The PDK used here is ASAP7 with modified .lib files: the timing, capacitance and power values were changed, while the .lef, .gds and wire RC files are unchanged. All results below are for the modified .lib, and differ from what the original PDK gives.

===== src/rtl/fifo_pkt_wr_arbiter.sv =====
// Round-robin whole-packet arbiter sharing one FIFO write port among N_REQ sources.
// Optional per-requester completed-packet counters: define FIFO_PKT_ARB_STATS_EN.
module fifo_pkt_wr_arbiter #(
  parameter int N_REQ     = 4,
  parameter int DATA_W    = 64,
  parameter int LEN_W     = 5,
  parameter int DEPTH_LOG = 9
) (
  input  logic                      clk,
  input  logic                      rst,
  input  logic [N_REQ-1:0]          i_req,
  input  logic [N_REQ*LEN_W-1:0]    i_req_len,
  input  logic [N_REQ*DATA_W-1:0]   i_data,
  input  logic [N_REQ-1:0]          i_valid,
  output logic [N_REQ-1:0]          o_ack,
  output logic [N_REQ-1:0]          o_grant,
  output logic                      o_busy,
  output logic [DATA_W-1:0]         o_fifo_wr_data,
  output logic                      o_fifo_wr_en,
`ifdef FIFO_PKT_ARB_STATS_EN
  output logic [N_REQ*16-1:0]       o_pkt_cnt,
`endif
  input  logic                      i_fifo_full,
  input  logic [DEPTH_LOG:0]        i_fifo_words
);

  localparam int IDX_W = $clog2(N_REQ);
  localparam logic [DEPTH_LOG:0] FIFO_DEPTH = {1'b1, {DEPTH_LOG{1'b0}}};

  typedef enum logic [1:0] {
    IDLE = 2'd0,
    XFER = 2'd1,
    GAP  = 2'd2
  } state_t;

  state_t             state_r;
  logic [N_REQ-1:0]   grant_r;
  logic [IDX_W-1:0]   gidx_r;
  logic [IDX_W-1:0]   last_r;
  logic [LEN_W-1:0]   cnt_r;

  logic [IDX_W-1:0]   cand_idx_s;
  logic               cand_found_s;
  logic [LEN_W-1:0]   cand_len_s;
  logic [DEPTH_LOG:0] free_s;
  logic [DEPTH_LOG:0] need_s;
  logic               fits_s;
  logic               wr_en_s;

  // Round-robin candidate search starting just after the last owner, with wrap.
  always_comb begin
    logic [IDX_W:0]   sum_v;
    logic [IDX_W-1:0] idx_v;
    logic             hit_v;
    sum_v        = '0;
    idx_v        = '0;
    hit_v        = 1'b0;
    cand_found_s = 1'b0;
    cand_idx_s   = '0;
    for (int k = 1; k <= N_REQ; k++) begin
      sum_v        = {1'b0, last_r} + (IDX_W+1)'(k);
      idx_v        = (sum_v >= (IDX_W+1)'(N_REQ)) ? IDX_W'(sum_v - (IDX_W+1)'(N_REQ)) : IDX_W'(sum_v);
      hit_v        = ~cand_found_s & i_req[idx_v];
      cand_idx_s   = hit_v ? idx_v : cand_idx_s;
      cand_found_s = cand_found_s | hit_v;
    end
  end

  // Room check: the whole candidate packet must fit in the FIFO before it is granted.
  always_comb begin
    cand_len_s = i_req_len[cand_idx_s*LEN_W +: LEN_W];
    free_s     = FIFO_DEPTH - i_fifo_words;
    need_s     = {{(DEPTH_LOG-LEN_W+1){1'b0}}, cand_len_s} + {{DEPTH_LOG{1'b0}}, 1'b1};
    fits_s     = (need_s <= free_s);
  end

  // Write path follows the registered grant with no added latency; full suppresses a write.
  always_comb begin
    wr_en_s        = (state_r == XFER) & i_valid[gidx_r] & ~i_fifo_full;
    o_fifo_wr_en   = wr_en_s;
    o_ack          = wr_en_s ? grant_r : {N_REQ{1'b0}};
    o_fifo_wr_data = (state_r == XFER) ? i_data[gidx_r*DATA_W +: DATA_W] : {DATA_W{1'b0}};
    o_grant        = grant_r;
    o_busy         = (state_r != IDLE);
  end

  // Arbitration FSM: grant in IDLE, count words in XFER, one settling cycle in GAP.
  always_ff @(posedge clk or posedge rst) begin
    if (rst) begin
      state_r <= IDLE;
      grant_r <= {N_REQ{1'b0}};
      gidx_r  <= {IDX_W{1'b0}};
      last_r  <= IDX_W'(N_REQ - 1);
      cnt_r   <= {LEN_W{1'b0}};
    end else begin
      case (state_r)
        IDLE: begin
          if (cand_found_s && fits_s) begin
            grant_r <= {{(N_REQ-1){1'b0}}, 1'b1} << cand_idx_s;
            gidx_r  <= cand_idx_s;
            last_r  <= cand_idx_s;
            cnt_r   <= cand_len_s;
            state_r <= XFER;
          end else begin
            state_r <= IDLE;
          end
        end
        XFER: begin
          if (wr_en_s) begin
            if (cnt_r == {LEN_W{1'b0}}) begin
              state_r <= GAP;
              grant_r <= {N_REQ{1'b0}};
            end else begin
              cnt_r <= cnt_r - {{(LEN_W-1){1'b0}}, 1'b1};
            end
          end else begin
            state_r <= XFER;
          end
        end
        GAP: begin
          state_r <= IDLE;
        end
        default: begin
          state_r <= IDLE;
          grant_r <= {N_REQ{1'b0}};
        end
      endcase
    end
  end

`ifdef FIFO_PKT_ARB_STATS_EN
  logic [N_REQ*16-1:0] pkt_cnt_r;

  // Completed-packet counters bump on the write of each packet's last word.
  always_ff @(posedge clk or posedge rst) begin
    if (rst) begin
      pkt_cnt_r <= {(N_REQ*16){1'b0}};
    end else if (wr_en_s && (cnt_r == {LEN_W{1'b0}})) begin
      pkt_cnt_r[gidx_r*16 +: 16] <= pkt_cnt_r[gidx_r*16 +: 16] + 16'd1;
    end else begin
      pkt_cnt_r <= pkt_cnt_r;
    end
  end

  assign o_pkt_cnt = pkt_cnt_r;
`endif

endmodule

===== config.mk =====
export PLATFORM = asap7
export DESIGN_NAME = fifo_pkt_wr_arbiter
export DESIGN_NICKNAME = d
export VERILOG_FILES = /design/src/rtl/fifo_pkt_wr_arbiter.sv
export SDC_FILE = /design/constraint.sdc
export NUM_CORES = 1
export LEC_CHECK = 0
export BUFFER_PORTS_ARGS = -buffer_cell BUFx2_ASAP7_75t_R
export CORE_MARGIN = 3
export CORE_UTILIZATION = 35
export CORNER = TC
export CTS_CLUSTER_SIZE = 20
export DETAILED_ROUTE_END_ITERATION = 10
export PLACE_DENSITY = 0.78
export SYNTH_ARGS = -nofsm -noshare
export SYNTH_HDL_FRONTEND = slang
export SYNTH_SLANG_ARGS = --single-unit
export TC_NLDM_LIB_FILES = /design/modified/asap7sc7p5t_AO_RVT_TT_nldm_211120.lib /design/modified/asap7sc7p5t_INVBUF_RVT_TT_nldm_220122.lib /design/modified/asap7sc7p5t_OA_RVT_TT_nldm_211120.lib /design/modified/asap7sc7p5t_SIMPLE_RVT_TT_nldm_211120.lib /design/modified/asap7sc7p5t_SEQ_RVT_TT_nldm_220123.lib

===== constraint.sdc =====
# times in ps, capacitances in fF
create_clock -name clk -period 893 [get_ports clk]
set_clock_uncertainty 20 [all_clocks]
set_input_delay 89.3 -clock clk [delete_from_list [all_inputs] [get_ports clk]]
set_output_delay 89.3 -clock clk [all_outputs]
set_load 1 [all_outputs]

===== asap7_excerpts/config.mk =====
# Some lines of asap7/config.mk
# The design's config.mk overrides what is set with ?=.
export DONT_USE_CELLS          = *x1p*_ASAP7* *xp*_ASAP7*
export DONT_USE_CELLS          += SDF* ICG*
export IO_PLACER_H             ?= M4
export IO_PLACER_V             ?= M5
export PLACE_DENSITY ?= 0.60
export MIN_ROUTING_LAYER       ?= M2
export MIN_CLK_ROUTING_LAYER   ?= M4
export MAX_ROUTING_LAYER       ?= M7

===== asap7_excerpts/tech.lef =====
# Some lines of asap7/lef/asap7_tech_1x_201209.lef
LAYER M1
  TYPE ROUTING ;
  DIRECTION VERTICAL ;
  PITCH 0.036 ;
  WIDTH 0.018 ;
END M1
LAYER M2
  TYPE ROUTING ;
  DIRECTION HORIZONTAL ;
  WIDTH 0.018 ;
  PITCH 0.045 0.036 ;
END M2
LAYER M3
  TYPE ROUTING ;
  DIRECTION VERTICAL ;
  PITCH 0.036 ;
  WIDTH 0.018 ;
END M3
LAYER M4
  TYPE ROUTING ;
  DIRECTION HORIZONTAL ;
  PITCH 0.048 ;
  WIDTH 0.024 ;
END M4
LAYER M5
  TYPE ROUTING ;
  DIRECTION VERTICAL ;
  PITCH 0.048 ;
  WIDTH 0.024 ;
END M5
LAYER M6
  TYPE ROUTING ;
  DIRECTION HORIZONTAL ;
  PITCH 0.064 ;
  WIDTH 0.032 ;
END M6
LAYER M7
  TYPE ROUTING ;
  DIRECTION VERTICAL ;
  PITCH 0.064 ;
  WIDTH 0.032 ;
  TYPE ROUTING ;
  DIRECTION VERTICAL ;
END M7
# Some lines of asap7/lef/asap7sc7p5t_28_R_1x_220121a.lef
SITE asap7sc7p5t
  CLASS CORE ;
  SIZE 0.054 BY 0.270 ;
END asap7sc7p5t

===== asap7_excerpts/setRC.tcl =====
# Some lines of asap7/setRC.tcl
# Resistance in kohm and capacitance in fF, per um of wire. Final timing uses extracted values instead.
set_layer_rc -layer M2 -resistance 4.62311E-02 -capacitance 1.84542E-01
set_layer_rc -layer M3 -resistance 3.63251E-02 -capacitance 1.53955E-01
set_layer_rc -layer M4 -resistance 2.03083E-02 -capacitance 1.89434E-01
set_layer_rc -layer M5 -resistance 1.93005E-02 -capacitance 1.71593E-01
set_layer_rc -layer M6 -resistance 1.18619E-02 -capacitance 1.76146E-01
set_layer_rc -layer M7 -resistance 1.25311E-02 -capacitance 1.47030E-01
set_wire_rc -signal -resistance 3.23151E-02 -capacitance 1.73323E-01
set_wire_rc -clock -resistance 5.13971E-02 -capacitance 1.44549E-01

===== asap7_excerpts/modified/cells.lib =====
/* modified .lib: these are not the original PDK's values */
/* An excerpt, not the whole library; the values are the modified ones that the flow read. It holds,
   for a selection of cell families, the type with the most instances after synthesis (run 1). Some
   cells of the worst setup path after layout (run 1) are included. Delay tables are given for some
   arcs of that path, cut to the rows and columns near its slews and loads. Where several tables fit
   an arc's edges, the slowest sets its delay; tables that set no delay on this path are left out.
   The other tables are samples, cut to their first index points. Units and nominal conditions, the
   same in each file, are given once. Everything else is left out. */
/* /design/modified/asap7sc7p5t_AO_RVT_TT_nldm_211120.lib (modified) */
library (asap7sc7p5t_AO_RVT_TT_nldm_211120) {
  delay_model : table_lookup;
  capacitive_load_unit (1,ff);
  leakage_power_unit : "1pW";
  time_unit : "1ps";
  voltage_unit : "1V";
  nom_voltage : 0.7;
  lu_table_template (delay_template_7x7_x1) {
    variable_1 : input_net_transition;
    variable_2 : total_output_net_capacitance;
  }
  power_lut_template (power_template_7x7_x1) {
    variable_1 : input_transition_time;
    variable_2 : total_output_net_capacitance;
  }
  cell (AO21x1_ASAP7_75t_R) {
    area : 0.08748;
    leakage_power () {
      value : 169.866;
    }
    pin (Y) {
      direction : output;
      function : "(A1 * A2) + (B)";
      max_capacitance : 46.08;
      timing () {
        related_pin : "A1";
        timing_sense : positive_unate;
        timing_type : combinational;
        cell_fall (delay_template_7x7_x1) {
          index_1 ("80, 160");
          index_2 ("0.72, 1.44");
          values ( \
            "24.7008, 26.8562", \
            "31.6475, 33.9417" \
          );
        }
      }
      internal_power () {
        related_pin : "B";
        when : "(!A1 * !A2)";
        rise_power (power_template_7x7_x1) {
          index_1 ("5, 10");
          index_2 ("0.72, 1.44, 2.88");
          values ( \
            "0.16879, 0.17556, 0.181103", \
            "0.161843, 0.168231, 0.173977" \
          );
        }
      }
    }
    pin (A1) {
      direction : input;
      capacitance : 0.45594;
    }
    pin (A2) {
      direction : input;
      capacitance : 0.467416;
    }
    pin (B) {
      direction : input;
      capacitance : 0.468004;
    }
  }
}
/* /design/modified/asap7sc7p5t_INVBUF_RVT_TT_nldm_220122.lib (modified) */
library (asap7sc7p5t_INVBUF_RVT_TT_nldm_211120) {
  lu_table_template (delay_template_7x7_x1) {
    variable_1 : input_net_transition;
    variable_2 : total_output_net_capacitance;
  }
  cell (BUFx2_ASAP7_75t_R) {
    area : 0.0729;
    leakage_power () {
      value : 230.56;
    }
    pin (Y) {
      direction : output;
      function : "A";
      max_capacitance : 92.16;
    }
    pin (A) {
      direction : input;
      capacitance : 0.406052;
    }
  }
  cell (BUFx3_ASAP7_75t_R) {
    area : 0.08748;
    pin (Y) {
      direction : output;
      function : "A";
      max_capacitance : 92.16;
      timing () {
        related_pin : "A";
        timing_sense : positive_unate;
        timing_type : combinational;
        cell_fall (delay_template_7x7_x1) {
          index_1 ("40, 80, 160");
          index_2 ("46.08, 92.16");
          values ( \
            "39.3421, 64.3185", \
            "44.011, 68.99", \
            "50.4645, 75.473" \
          );
        }
      }
    }
    pin (A) {
      direction : input;
      capacitance : 0.478488;
    }
  }
  cell (INVx1_ASAP7_75t_R) {
    area : 0.04374;
    leakage_power () {
      value : 67.018;
    }
    pin (Y) {
      direction : output;
      function : "!A";
      max_capacitance : 46.08;
    }
    pin (A) {
      direction : input;
      capacitance : 0.607529;
    }
  }
  cell (INVx2_ASAP7_75t_R) {
    area : 0.05832;
    pin (Y) {
      direction : output;
      function : "!A";
      max_capacitance : 92.16;
      timing () {
        related_pin : "A";
        timing_sense : negative_unate;
        timing_type : combinational;
        cell_fall (delay_template_7x7_x1) {
          index_1 ("40, 80, 160");
          index_2 ("5.76, 11.52, 23.04, 46.08");
          values ( \
            "19.6275, 28.1581, 43.2478, 73.3739", \
            "26.4388, 37.8837, 55.0012, 85.0144", \
            "35.1606, 50.8576, 74.2851, 108.769" \
          );
        }
      }
    }
    pin (A) {
      direction : input;
      capacitance : 1.16895;
    }
  }
}
/* /design/modified/asap7sc7p5t_OA_RVT_TT_nldm_211120.lib (modified) */
library (asap7sc7p5t_OA_RVT_TT_nldm_211120) {
  lu_table_template (delay_template_7x7_x1) {
    variable_1 : input_net_transition;
    variable_2 : total_output_net_capacitance;
  }
  power_lut_template (power_template_7x7_x1) {
    variable_1 : input_transition_time;
    variable_2 : total_output_net_capacitance;
  }
  cell (OA211x2_ASAP7_75t_R) {
    area : 0.11664;
    leakage_power () {
      value : 296.294;
    }
    pin (Y) {
      direction : output;
      function : "(A1 * B * C) + (A2 * B * C)";
      max_capacitance : 92.16;
      timing () {
        related_pin : "B";
        timing_sense : positive_unate;
        timing_type : combinational;
        when : "(A1 * A2 * C)";
        cell_fall (delay_template_7x7_x1) {
          index_1 ("5, 10");
          index_2 ("1.44, 2.88, 5.76");
          values ( \
            "18.9486, 21.1135, 24.5847", \
            "19.8911, 22.0742, 25.5249" \
          );
        }
      }
      internal_power () {
        related_pin : "C";
        when : "(!A1 * A2 * B)";
        rise_power (power_template_7x7_x1) {
          index_1 ("5, 10, 20");
          index_2 ("1.44, 2.88");
          values ( \
            "0.182451, 0.188444", \
            "0.18054, 0.186668", \
            "0.179179, 0.184837" \
          );
        }
      }
    }
    pin (A1) {
      direction : input;
      capacitance : 0.449045;
    }
    pin (A2) {
      direction : input;
      capacitance : 0.475555;
    }
    pin (B) {
      direction : input;
      capacitance : 0.362307;
    }
    pin (C) {
      direction : input;
      capacitance : 0.372098;
    }
  }
}
/* /design/modified/asap7sc7p5t_SIMPLE_RVT_TT_nldm_211120.lib (modified) */
library (asap7sc7p5t_SIMPLE_RVT_TT_nldm_211120) {
  lu_table_template (delay_template_7x7_x1) {
    variable_1 : input_net_transition;
    variable_2 : total_output_net_capacitance;
  }
  power_lut_template (power_template_7x7_x1) {
    variable_1 : input_transition_time;
    variable_2 : total_output_net_capacitance;
  }
  cell (AND2x2_ASAP7_75t_R) {
    area : 0.08748;
    leakage_power () {
      value : 232.168;
    }
    pin (Y) {
      direction : output;
      function : "(A * B)";
      max_capacitance : 92.16;
      timing () {
        related_pin : "A";
        timing_sense : positive_unate;
        timing_type : combinational;
        cell_rise (delay_template_7x7_x1) {
          index_1 ("5, 10, 20");
          index_2 ("1.44, 2.88");
          values ( \
            "18.0519, 21.3806", \
            "19.1771, 22.4958", \
            "21.3217, 24.6347" \
          );
        }
      }
      internal_power () {
        related_pin : "B";
        rise_power (power_template_7x7_x1) {
          index_1 ("5, 10");
          index_2 ("1.44, 2.88, 5.76");
          values ( \
            "0.250389, 0.261724, 0.273332", \
            "0.245552, 0.256764, 0.268637" \
          );
        }
      }
    }
    pin (A) {
      direction : input;
      capacitance : 0.483326;
    }
    pin (B) {
      direction : input;
      capacitance : 0.526322;
    }
  }
  cell (NAND2x1_ASAP7_75t_R) {
    area : 0.08748;
    leakage_power () {
      value : 100.359;
    }
    pin (Y) {
      direction : output;
      function : "(!A) + (!B)";
      max_capacitance : 46.08;
      timing () {
        related_pin : "A";
        timing_sense : negative_unate;
        timing_type : combinational;
        cell_rise (delay_template_7x7_x1) {
          index_1 ("5, 10");
          index_2 ("0.72, 1.44");
          values ( \
            "6.22626, 8.00478", \
            "7.2555, 9.0924" \
          );
        }
      }
    }
    pin (A) {
      direction : input;
      capacitance : 0.871361;
    }
    pin (B) {
      direction : input;
      capacitance : 0.871491;
    }
  }
  cell (NOR2x1_ASAP7_75t_R) {
    area : 0.08748;
    leakage_power () {
      value : 107.502;
    }
    pin (Y) {
      direction : output;
      function : "(!A * !B)";
      max_capacitance : 46.08;
      timing () {
        related_pin : "A";
        timing_sense : negative_unate;
        timing_type : combinational;
        cell_rise (delay_template_7x7_x1) {
          index_1 ("5, 10");
          index_2 ("0.72, 1.44, 2.88");
          values ( \
            "7.97669, 10.388, 15.1384", \
            "9.26898, 11.6994, 16.4744" \
          );
        }
      }
    }
    pin (A) {
      direction : input;
      capacitance : 1.01137;
    }
    pin (B) {
      direction : input;
      capacitance : 1.02735;
    }
  }
  cell (OR2x2_ASAP7_75t_R) {
    area : 0.08748;
    leakage_power () {
      value : 301.874;
    }
    pin (Y) {
      direction : output;
      function : "(A) + (B)";
      max_capacitance : 92.16;
      timing () {
        related_pin : "B";
        timing_sense : positive_unate;
        timing_type : combinational;
        cell_fall (delay_template_7x7_x1) {
          index_1 ("5, 10, 20");
          index_2 ("1.44, 2.88");
          values ( \
            "12.5071, 14.3991", \
            "13.2543, 15.1374", \
            "15.0269, 16.9104" \
          );
        }
      }
    }
    pin (A) {
      direction : input;
      capacitance : 0.349635;
    }
    pin (B) {
      direction : input;
      capacitance : 0.359327;
    }
  }
  cell (TIEHIx1_ASAP7_75t_R) {
    area : 0.04374;
    leakage_power () {
      value : 1.00836;
    }
    pin (H) {
      direction : output;
      function : "1";
    }
  }
  cell (XNOR2x2_ASAP7_75t_R) {
    area : 0.16038;
    leakage_power () {
      value : 264.921;
    }
    pin (Y) {
      direction : output;
      function : "(A * B) + (!A * !B)";
      max_capacitance : 92.16;
      timing () {
        related_pin : "A";
        timing_sense : positive_unate;
        timing_type : combinational;
        when : "B";
        cell_rise (delay_template_7x7_x1) {
          index_1 ("5, 10");
          index_2 ("1.44, 2.88, 5.76");
          values ( \
            "14.9705, 17.4971, 21.8358", \
            "15.7599, 18.286, 22.6257" \
          );
        }
      }
    }
    pin (A) {
      direction : input;
      capacitance : 0.700312;
    }
    pin (B) {
      direction : input;
      capacitance : 0.677051;
    }
  }
}
/* /design/modified/asap7sc7p5t_SEQ_RVT_TT_nldm_220123.lib (modified) */
library (asap7sc7p5t_SEQ_RVT_TT_nldm_220123) {
  lu_table_template (delay_template_7x7) {
    variable_1 : input_net_transition;
    variable_2 : total_output_net_capacitance;
  }
  cell (DFFASRHQNx1_ASAP7_75t_R) {
    area : 0.37908;
    leakage_power () {
      value : 473.23;
    }
    pin (QN) {
      direction : output;
      function : "IQN";
      max_capacitance : 46.08;
      timing () {
        related_pin : "CLK";
        timing_sense : non_unate;
        timing_type : rising_edge;
        cell_rise (delay_template_7x7) {
          index_1 ("5, 10, 20");
          index_2 ("11.52, 23.04");
          values ( \
            "78.5741, 113.537", \
            "79.8889, 114.851", \
            "82.457, 117.301" \
          );
        }
      }
    }
    pin (CLK) {
      direction : input;
      capacitance : 0.481415;
    }
    pin (D) {
      direction : input;
      capacitance : 0.584146;
    }
    pin (RESETN) {
      direction : input;
      capacitance : 0.769382;
    }
    pin (SETN) {
      direction : input;
      capacitance : 1.12263;
    }
    ff (IQN,IQNN) {
      clear : "!SETN";
      clocked_on : "CLK";
      next_state : "!D";
      preset : "!RESETN";
    }
  }
}

Results with the modified .lib:
* The excerpt's cells in the synthesized netlist (run 1)
** Cells by type
- AO21x1 :: count 147, area 12.860 um^2
- AND2x2 :: count 138, area 12.072 um^2
- BUFx2 :: count 121, area 8.821 um^2
- OA211x2 :: count 77, area 8.981 um^2
- OR2x2 :: count 68, area 5.949 um^2
- INVx1 :: count 23, area 1.006 um^2
- NAND2x1 :: count 16, area 1.400 um^2
- DFFASRHQNx1 :: count 15, area 5.686 um^2
- NOR2x1 :: count 7, area 0.612 um^2
- XNOR2x2 :: count 2, area 0.321 um^2
- BUFx3 :: count 1, area 0.087 um^2
- INVx2 :: count 1, area 0.058 um^2
- TIEHIx1 :: count 1, area 0.044 um^2
- types not in the excerpt (27) :: count 94, area 11.139 um^2
- all cells :: count 711, area 69.036 um^2

* Worst setup path after layout (run 1), arc by arc
Loads are pin plus wire capacitance. Wire resistance can move a delay away from a plain table lookup.
** Launch
- Path type :: reg2out
- Clock arrival at the launching flip-flop :: 23.9 ps
** Arc by arc
- DFFASRHQNx1 :: timing arc CLK -> QN, edges rise -> rise, input wire delay 0.0 ps, input slew 9.9 ps, fanout 32, output load 21.08 fF, arc delay 105.2 ps, output arrival 129.2 ps
- INVx2 :: timing arc A -> Y, edges rise -> fall, input wire delay 4.0 ps, input slew 157.5 ps, fanout 25, output load 15.05 fF, arc delay 55.3 ps, output arrival 188.5 ps
- BUFx3 :: timing arc A -> Y, edges fall -> fall, input wire delay 0.9 ps, input slew 75.7 ps, fanout 105, output load 61.30 fF, arc delay 34.7 ps, output arrival 224.1 ps
- AO21x1 :: timing arc A1 -> Y, edges fall -> fall, input wire delay 41.8 ps, input slew 144.9 ps, fanout 1, output load 0.50 fF, arc delay 29.6 ps, output arrival 295.5 ps
- OR2x2 :: timing arc B -> Y, edges fall -> fall, input wire delay 0.0 ps, input slew 7.8 ps, fanout 1, output load 0.74 fF, arc delay 12.0 ps, output arrival 307.5 ps
- OA211x2 :: timing arc B -> Y, edges fall -> fall, input wire delay 0.1 ps, input slew 5.9 ps, fanout 1, output load 0.48 fF, arc delay 17.7 ps, output arrival 325.3 ps
- BUFx2 :: timing arc A -> Y, edges fall -> fall, input wire delay 0.0 ps, input slew 9.1 ps, fanout 1, output load 1.72 fF, arc delay 10.1 ps, output arrival 335.5 ps
** End of the path
- Arrival time :: 335.8 ps
- Required time :: 783.7 ps
- Slack :: 447.9 ps

Results with the modified .lib:
==> metrics, run 1 <==
f_max 2250 MHz; kind of cell adding the most delay to the critical path flip-flops; post_cts resized 0; Synth cell types 40; status finished clean; # DRC 0; fin. max-slew vios 0; Initial DRT Pass Iterations 4; Final setup viols 0; CTS root buffer BUFx4; Post-CTS Hold Buffers 0; Via Count 7,506; ratio of total power to cell area 7610 nW/um^2; core area 193 sq um; row count 51; vias in the first global route 6,785; vias per cell 6.97; Multi-input gate area 52.3 sq um; Synth area leader AO21x1; Worst Hold Slack 29.7 ps; Clk pin slew, worst setup/hold paths 10 ps; total gr overflow 0; Fin Setup TNS 0 ps; Storage cell area 5.69 sq um; Boundary Pins 371; PortBufs 370; MaxCap Viol Count 0; required time worst endpoint 784 ps; setup repair after global routing missed its margin false; WP data arrival 336 ps; Yosys reg bits 15; Inserted Diodes 0; most area-consuming cells after synthesis AO21x1 (19%), AND2x2 (17%), OA211x2 (13%); worst skew pair latency 24 ps; CTS Buffer Depth 2; pin count of the biggest net entering global routing 106; DRT antenna net count 0; first-pass GRT wire length 4360 microns; VDD IR max 1420 uV; TritonCTS buffer count 3; CP endpoint kind output port; top_reg_cell synth DFFASRHQNx1; CP max FO 105; fill count 1,057; total power 0.688 mW; Hold Fails Final Rpt 0; Slew HR 0.355; WP buf/inv 3; Hold Path Stages 1; leakage power 123 nW; slew at the pin with the worst max-slew slack 206 ps; Tot GR Track Use 0.0884; worst r2r path cells 12; ys async rst share 1.00; commonest cells after routing, fill and taps aside BUFx2 (370), AO21x1 (147), AND2x2 (138); Crit Path Class flop to output port; chip height 20.0 microns; Tightest Hold Check Type flop to flop; DR WL/cell 2.91 microns; critical path's slowest cell DFFASRHQNx1; share of layout cells above drive strength 1 0.708; Yosys warning count 1; period utilisation layout 0.498; htree depth 1; proportion of synthesized chip area in sequential cells 0.0824; TritonCTS clock tree done; fin util 0.470; Crit path largest cell delay 105 ps; crit-path cells INVx2 -> BUFx3 -> AO21x1 -> OR2x2 -> OA211x2 -> BUFx2; Die ar. 402 sq um; Post-CTS Setup Repair Bufs 0; final WL 3130 microns; routability cong. 0.550; CP Depth 6; die width 20.0 microns; Mean Syn Cell Area 0.0971 sq um; initial core utilization 0.358; most common cell after layout, fill and taps aside BUFx2; DRT iter0 DRCs 239; clock sink count 15; crit path time final 445 ps; Mapped Cells 711; Post-Syn Area 69.0 sq um; Detail Placement HPWL 2700 microns; P&R area growth vs syn 31.0%; CP Launch Type flop; Synth top area share 0.186; # nets final 1,273
## registers in the layout (all words and copies together), names as in the netlist
| register | flops |
|---|---|
| cnt_r | 5 |
| gidx_r | 2 |
| last_r | 2 |
| o_grant | 4 |
| state_r | 2 |
## synthesized netlist by cell type, types with 2 or more instances
| master | number |
|---|---|
| AO21x1 | 147 |
| AND2x2 | 138 |
| BUFx2 | 121 |
| OA211x2 | 77 |
| OR2x2 | 68 |
| INVx1 | 23 |
| NAND2x1 | 16 |
| DFFASRHQNx1 | 15 |
| AND3x1 | 12 |
| OA21x2 | 12 |
| OAI21x1 | 9 |
| OR3x1 | 8 |
| AND4x1 | 7 |
| NOR2x1 | 7 |
| AOI21x1 | 5 |
| AND5x1 | 4 |
| AO21x2 | 4 |
| BUFx6f | 4 |
| OR4x1 | 4 |
| AO221x1 | 3 |
| NAND3x1 | 3 |
| AND2x4 | 2 |
| AO32x1 | 2 |
| OA31x2 | 2 |
| OAI22x1 | 2 |
| XNOR2x2 | 2 |
## layer usage
metal / share of wire / vias up / global-route usage / wire (microns)
M1: - / 2912 / - / -
M2: 0.30 / 3670 / 0.159 / 931
M3: 0.32 / 704 / 0.123 / 1010
M4: 0.22 / 220 / 0.0880 / 691
M5: 0.16 / 0 / 0.0805 / 496
M6: 0 / 0 / 0 / 0
M7: 0 / - / 0 / 0
## power by group
part | switching [mW] | internal [mW] | leakage [nW]
Clock | 0.00626 | 0.00673 | 0.672
Combinational | 0.213 | 0.409 | 118
Sequential | 0.0181 | 0.0348 | 4.08
Total | 0.237 | 0.451 | 123
## stage by stage
step                      std cells  setup slack, ps  instance area, sq um
after global routing           1077              438                  90.5
after CTS                      1077              466                  90.5
after floorplan                 725              522                  69.6
after detailed placement       1073              484                  90.1
final                          1077              448                  90.5
after global placement         1073              487                  90.1
## path summary, 6_finish.rpt
path                                     endpoint  slack [ps]                   from
max in group asynchronous   last_r[0]$_DFFE_PP1P_         742                    rst
setup reg to reg           o_grant[1]$_DFFE_PP0P_         502  last_r[1]$_DFFE_PP1P_
min in group asynchronous  o_grant[0]$_DFFE_PP0P_          69                    rst
setup / recovery               o_fifo_wr_data[56]         448  gidx_r[1]$_DFFE_PP0P_
hold reg to reg              cnt_r[0]$_DFFE_PP0P_          30   cnt_r[0]$_DFFE_PP0P_
hold / removal               cnt_r[0]$_DFFE_PP0P_          30   cnt_r[0]$_DFFE_PP0P_
## area by class of cell
type,instances,share of cell area
Tap cell,102,0.0329
Clock buffer,3,0.00338
Tie cell,15,0.00725
Timing Repair Buffer,374,0.302
Sequential cell,15,0.0629
Inverter,25,0.0129
Multi-Input combinational cell,542,0.578
Clock inverter,1,0.000645
## cell families (layout without fill, tap and decap cells)
family | after synthesis | in the layout | synth area share
AOI/OAI and AO/OA | 266 | 266 | 0.392
DFF | 15 | 15 | 0.0824
and+or+nand+nor | 273 | 273 | 0.358
buffers and inverters | 153 | 403 | 0.160
xor gates and xnor gates | 3 | 3 | 0.00718
other | 1 | 15 | 0.000634
(Power assumes the default switching activity.)
==> inputs of run 2 (changes only) <==
Settings changed: ABC_AREA set to 1, PLACE_DENSITY 0.78 to 0.8.
Clock period 893 ps to 377 ps, I/O delays scaled along.
Results with the modified .lib:
==> metrics, run 2 <==
status finished clean; Clk pin slew, worst setup/hold paths 10 ps (about the same); Yosys warning count 1 (unchanged); WL M2 994 microns (+6.8%); TritonCTS clock tree done; Area after DPL 98.2 sq um (+9.0%); Reg with most FFs cnt_r; WP data arrival 347 ps (+11 ps); leakage power 141 nW (+15%); share of layout cells above drive strength 1 0.722 (+0.0147); Sw Share 0.466 (+0.122); core area 196 sq um (+1.5%); Post-Syn Area 71.4 sq um (+3.4%); Boundary Pins 371 (unchanged); Final setup viols 0 (unchanged); Synth area leader OA21x2; Combinational Power Share 0.931 (+0.027); Flop pwr share 0.051 (-0.026); CP startpoint last_r[0]$_DFFE_PP1P_; die width 20.3 microns (+1.2%); CTS root buffer BUFx4; # nets final 1,321 (+3.8%); clock power share 0.017 (-0.002); switching power 0.963 mW (+310%); pin count of the biggest net entering global routing 130 (+23%); top_reg_cell synth DFFASRHQNx1; commonest cells after routing, fill and taps aside BUFx2 (370), OA21x2 (321), INVx1 (63); DR WL/cell 3.09 microns (+6.3%); WP buf/inv 3 (unchanged); Synth cell types 31 (-23%); row count 51 (unchanged); Via Count 8,069 (+7.5%); RR Startpoint last_r[0]$_DFFE_PP1P_; critical path's slowest cell DFFASRHQNx1; DRT iter0 DRCs 257 (+7.5%); clock sink count 15 (unchanged); CP Launch Type flop; MaxCap Viol Count 0 (unchanged); f_max 2810 MHz; Die ar. 411 sq um (+2.4%); post_cts resized 0 (unchanged); period utilisation layout 0.944; DRT antenna net count 0 (unchanged); ratio of total power to cell area 20,900 nW/um^2 (+180%); ys async rst share 1.00 (unchanged); CP endpoint kind flop; Mean Syn Cell Area 0.104 sq um (+7.6%); vias per cell 7.17 (+2.9%); Synth top cells by count OA21x2 (321), INVx1 (64), BUFx2 (53); reg2reg setup slack 21 ps (-481 ps); initial core utilization 0.365 (+0.00648); Crit path largest cell delay 63 ps (-43 ps); M3 routed WL 1330 microns (+31%); Fin Setup TNS 0 ps (unchanged); P&R area growth vs syn 38.2%; TritonCTS buffer count 3 (unchanged); final WL 3470 microns (+11%); Internal 1.10 mW (+140%); Worst Hold Slack 19.2 ps (-10.5 ps); required time worst endpoint 368 ps (-416 ps); Mapped Cells 683 (-3.9%); Tightest Hold Check Type primary input to asynchronous set/reset pin; kind of cell adding the most delay to the critical path simple AND/OR/NAND/NOR gates; Yosys reg bits 15 (unchanged); most area-consuming cells after synthesis OA21x2 (46%), DFFASRHQNx1 (8.0%), OAI21x1 (7.2%); routability cong. 0.603 (+9.7%); Slew HR 0.175 (-0.180); Tot GR Track Use 0.0951 (+0.00676); Synth top area share 0.459 (+0.273); Crit Path Class flop to flop; proportion of synthesized chip area in sequential cells 0.0797 (-0.00269); Inserted Diodes 0 (unchanged); crit-path cells BUFx3 -> NAND2x1 -> NAND2x1 -> NAND2x1 -> AOI21x1 -> INVx1 -> OAI21x1 -> OR2x2 -> OAI21x1 -> NAND2x2 -> INVx1 -> OR4x1 -> NAND2x1 -> OAI21x1 -> AOI21x1 -> OAI21x1 -> AOI21x1 -> NAND3x1 -> NAND2x2; first-pass GRT wire length 4750 microns (+8.9%); total gr overflow 0 (unchanged); vias in the first global route 7,160 (+5.5%); Initial DRT Pass Iterations 6 (+2); CTS Buffer Depth 2 (unchanged); Post-CTS Hold Buffers 0 (unchanged); DR WL M4 816 microns (+18%); PortBufs 370 (unchanged); htree depth 1 (unchanged); slew at the pin with the worst max-slew slack 264 ps (+57.7 ps); design area 98.6 sq um (+9.0%); setup repair after global routing missed its margin false; CP max FO 12 (-89%); fin. max-slew vios 0 (unchanged); dominant cell by count in the synthesized netlist OA21x2; Detail Placement HPWL 3030 microns (+13%); chip height 20.3 microns (+1.2%); most common cell after layout, fill and taps aside BUFx2; Post-CTS Setup Repair Bufs 0 (unchanged); worst skew pair latency 24 ps (about the same); Hold Fails Final Rpt 0 (unchanged); Largest register FFs 5 (unchanged); VDD IR max 6200 uV (+340%); crit path time final 356 ps; # DRC 0 (unchanged)
==> run 2: through the flow <==
step           power, mW  cells  setup slack (ps)   util
6_report            2.06   1125              21.0  0.504
5_1_grt             2.15   1125              8.38  0.504
4_1_cts             2.07   1125              22.7  0.504
3_5_place_dp        2.03   1121              24.8  0.502
3_3_place_gp        2.01   1121              30.9  0.502
2_1_floorplan       1.72    697              86.7      -
==> run 2: routing by layer <==
metal	vias up	global-route usage	part of all wire
M4	174	0.0996	0.23
M1	3042	-	-
M3	734	0.159	0.38
M7	-	0	0
M5	0	0.0526	0.097
M2	4119	0.165	0.29
M6	0	0	0
==> run 2: final timing paths <==
kind	endpoint	cells past startpoint
worst min register to register	o_grant[2]$_DFFE_PP0P_	3
worst max register to register	o_grant[1]$_DFFE_PP0P_	19
max in group asynchronous	last_r[1]$_DFFE_PP1P_	2
worst max-delay path	o_grant[1]$_DFFE_PP0P_	19
min in group clk	state_r[1]$_DFFE_PP0P_	4
worst min-delay path	state_r[0]$_DFFE_PP0P_	2
==> run 2: area by class of cell <==
| type | instances | area, sq um |
|---|---|---|
| clock buffer | 4 | 0.423 |
| sequential | 15 | 5.69 |
| timing repair buffer | 383 | 28.2 |
| multi-input combinational | 540 | 57.8 |
| tap | 102 | 2.97 |
| inverter | 66 | 2.96 |
| tie | 15 | 0.656 |
| fill | 1051 | 96.9 |
==> run 2: cells by family after synthesis <==
kind of cell	after synthesis	share of synthesized area
buffers and inverters	127	0.111
other	1	0.000613
XOR/XNOR	6	0.0137
AND/OR/NAND/NOR	125	0.195
AO/OA/AOI/OAI	409	0.600
flip-flops	15	0.0797
==> run 2: power groups by stage <==
| stage | clock (mW) | combinational (mW) | sequential (mW) |
|---|---|---|---|
| after detailed placement | 0 | 1.92 | 0.106 |
| after CTS | 0.0361 | 1.93 | 0.106 |
| after global routing | 0.0374 | 2.01 | 0.107 |
| final | 0.0361 | 1.92 | 0.105 |
| after floorplan | 0 | 1.63 | 0.0920 |
| after global placement | 0 | 1.91 | 0.106 |
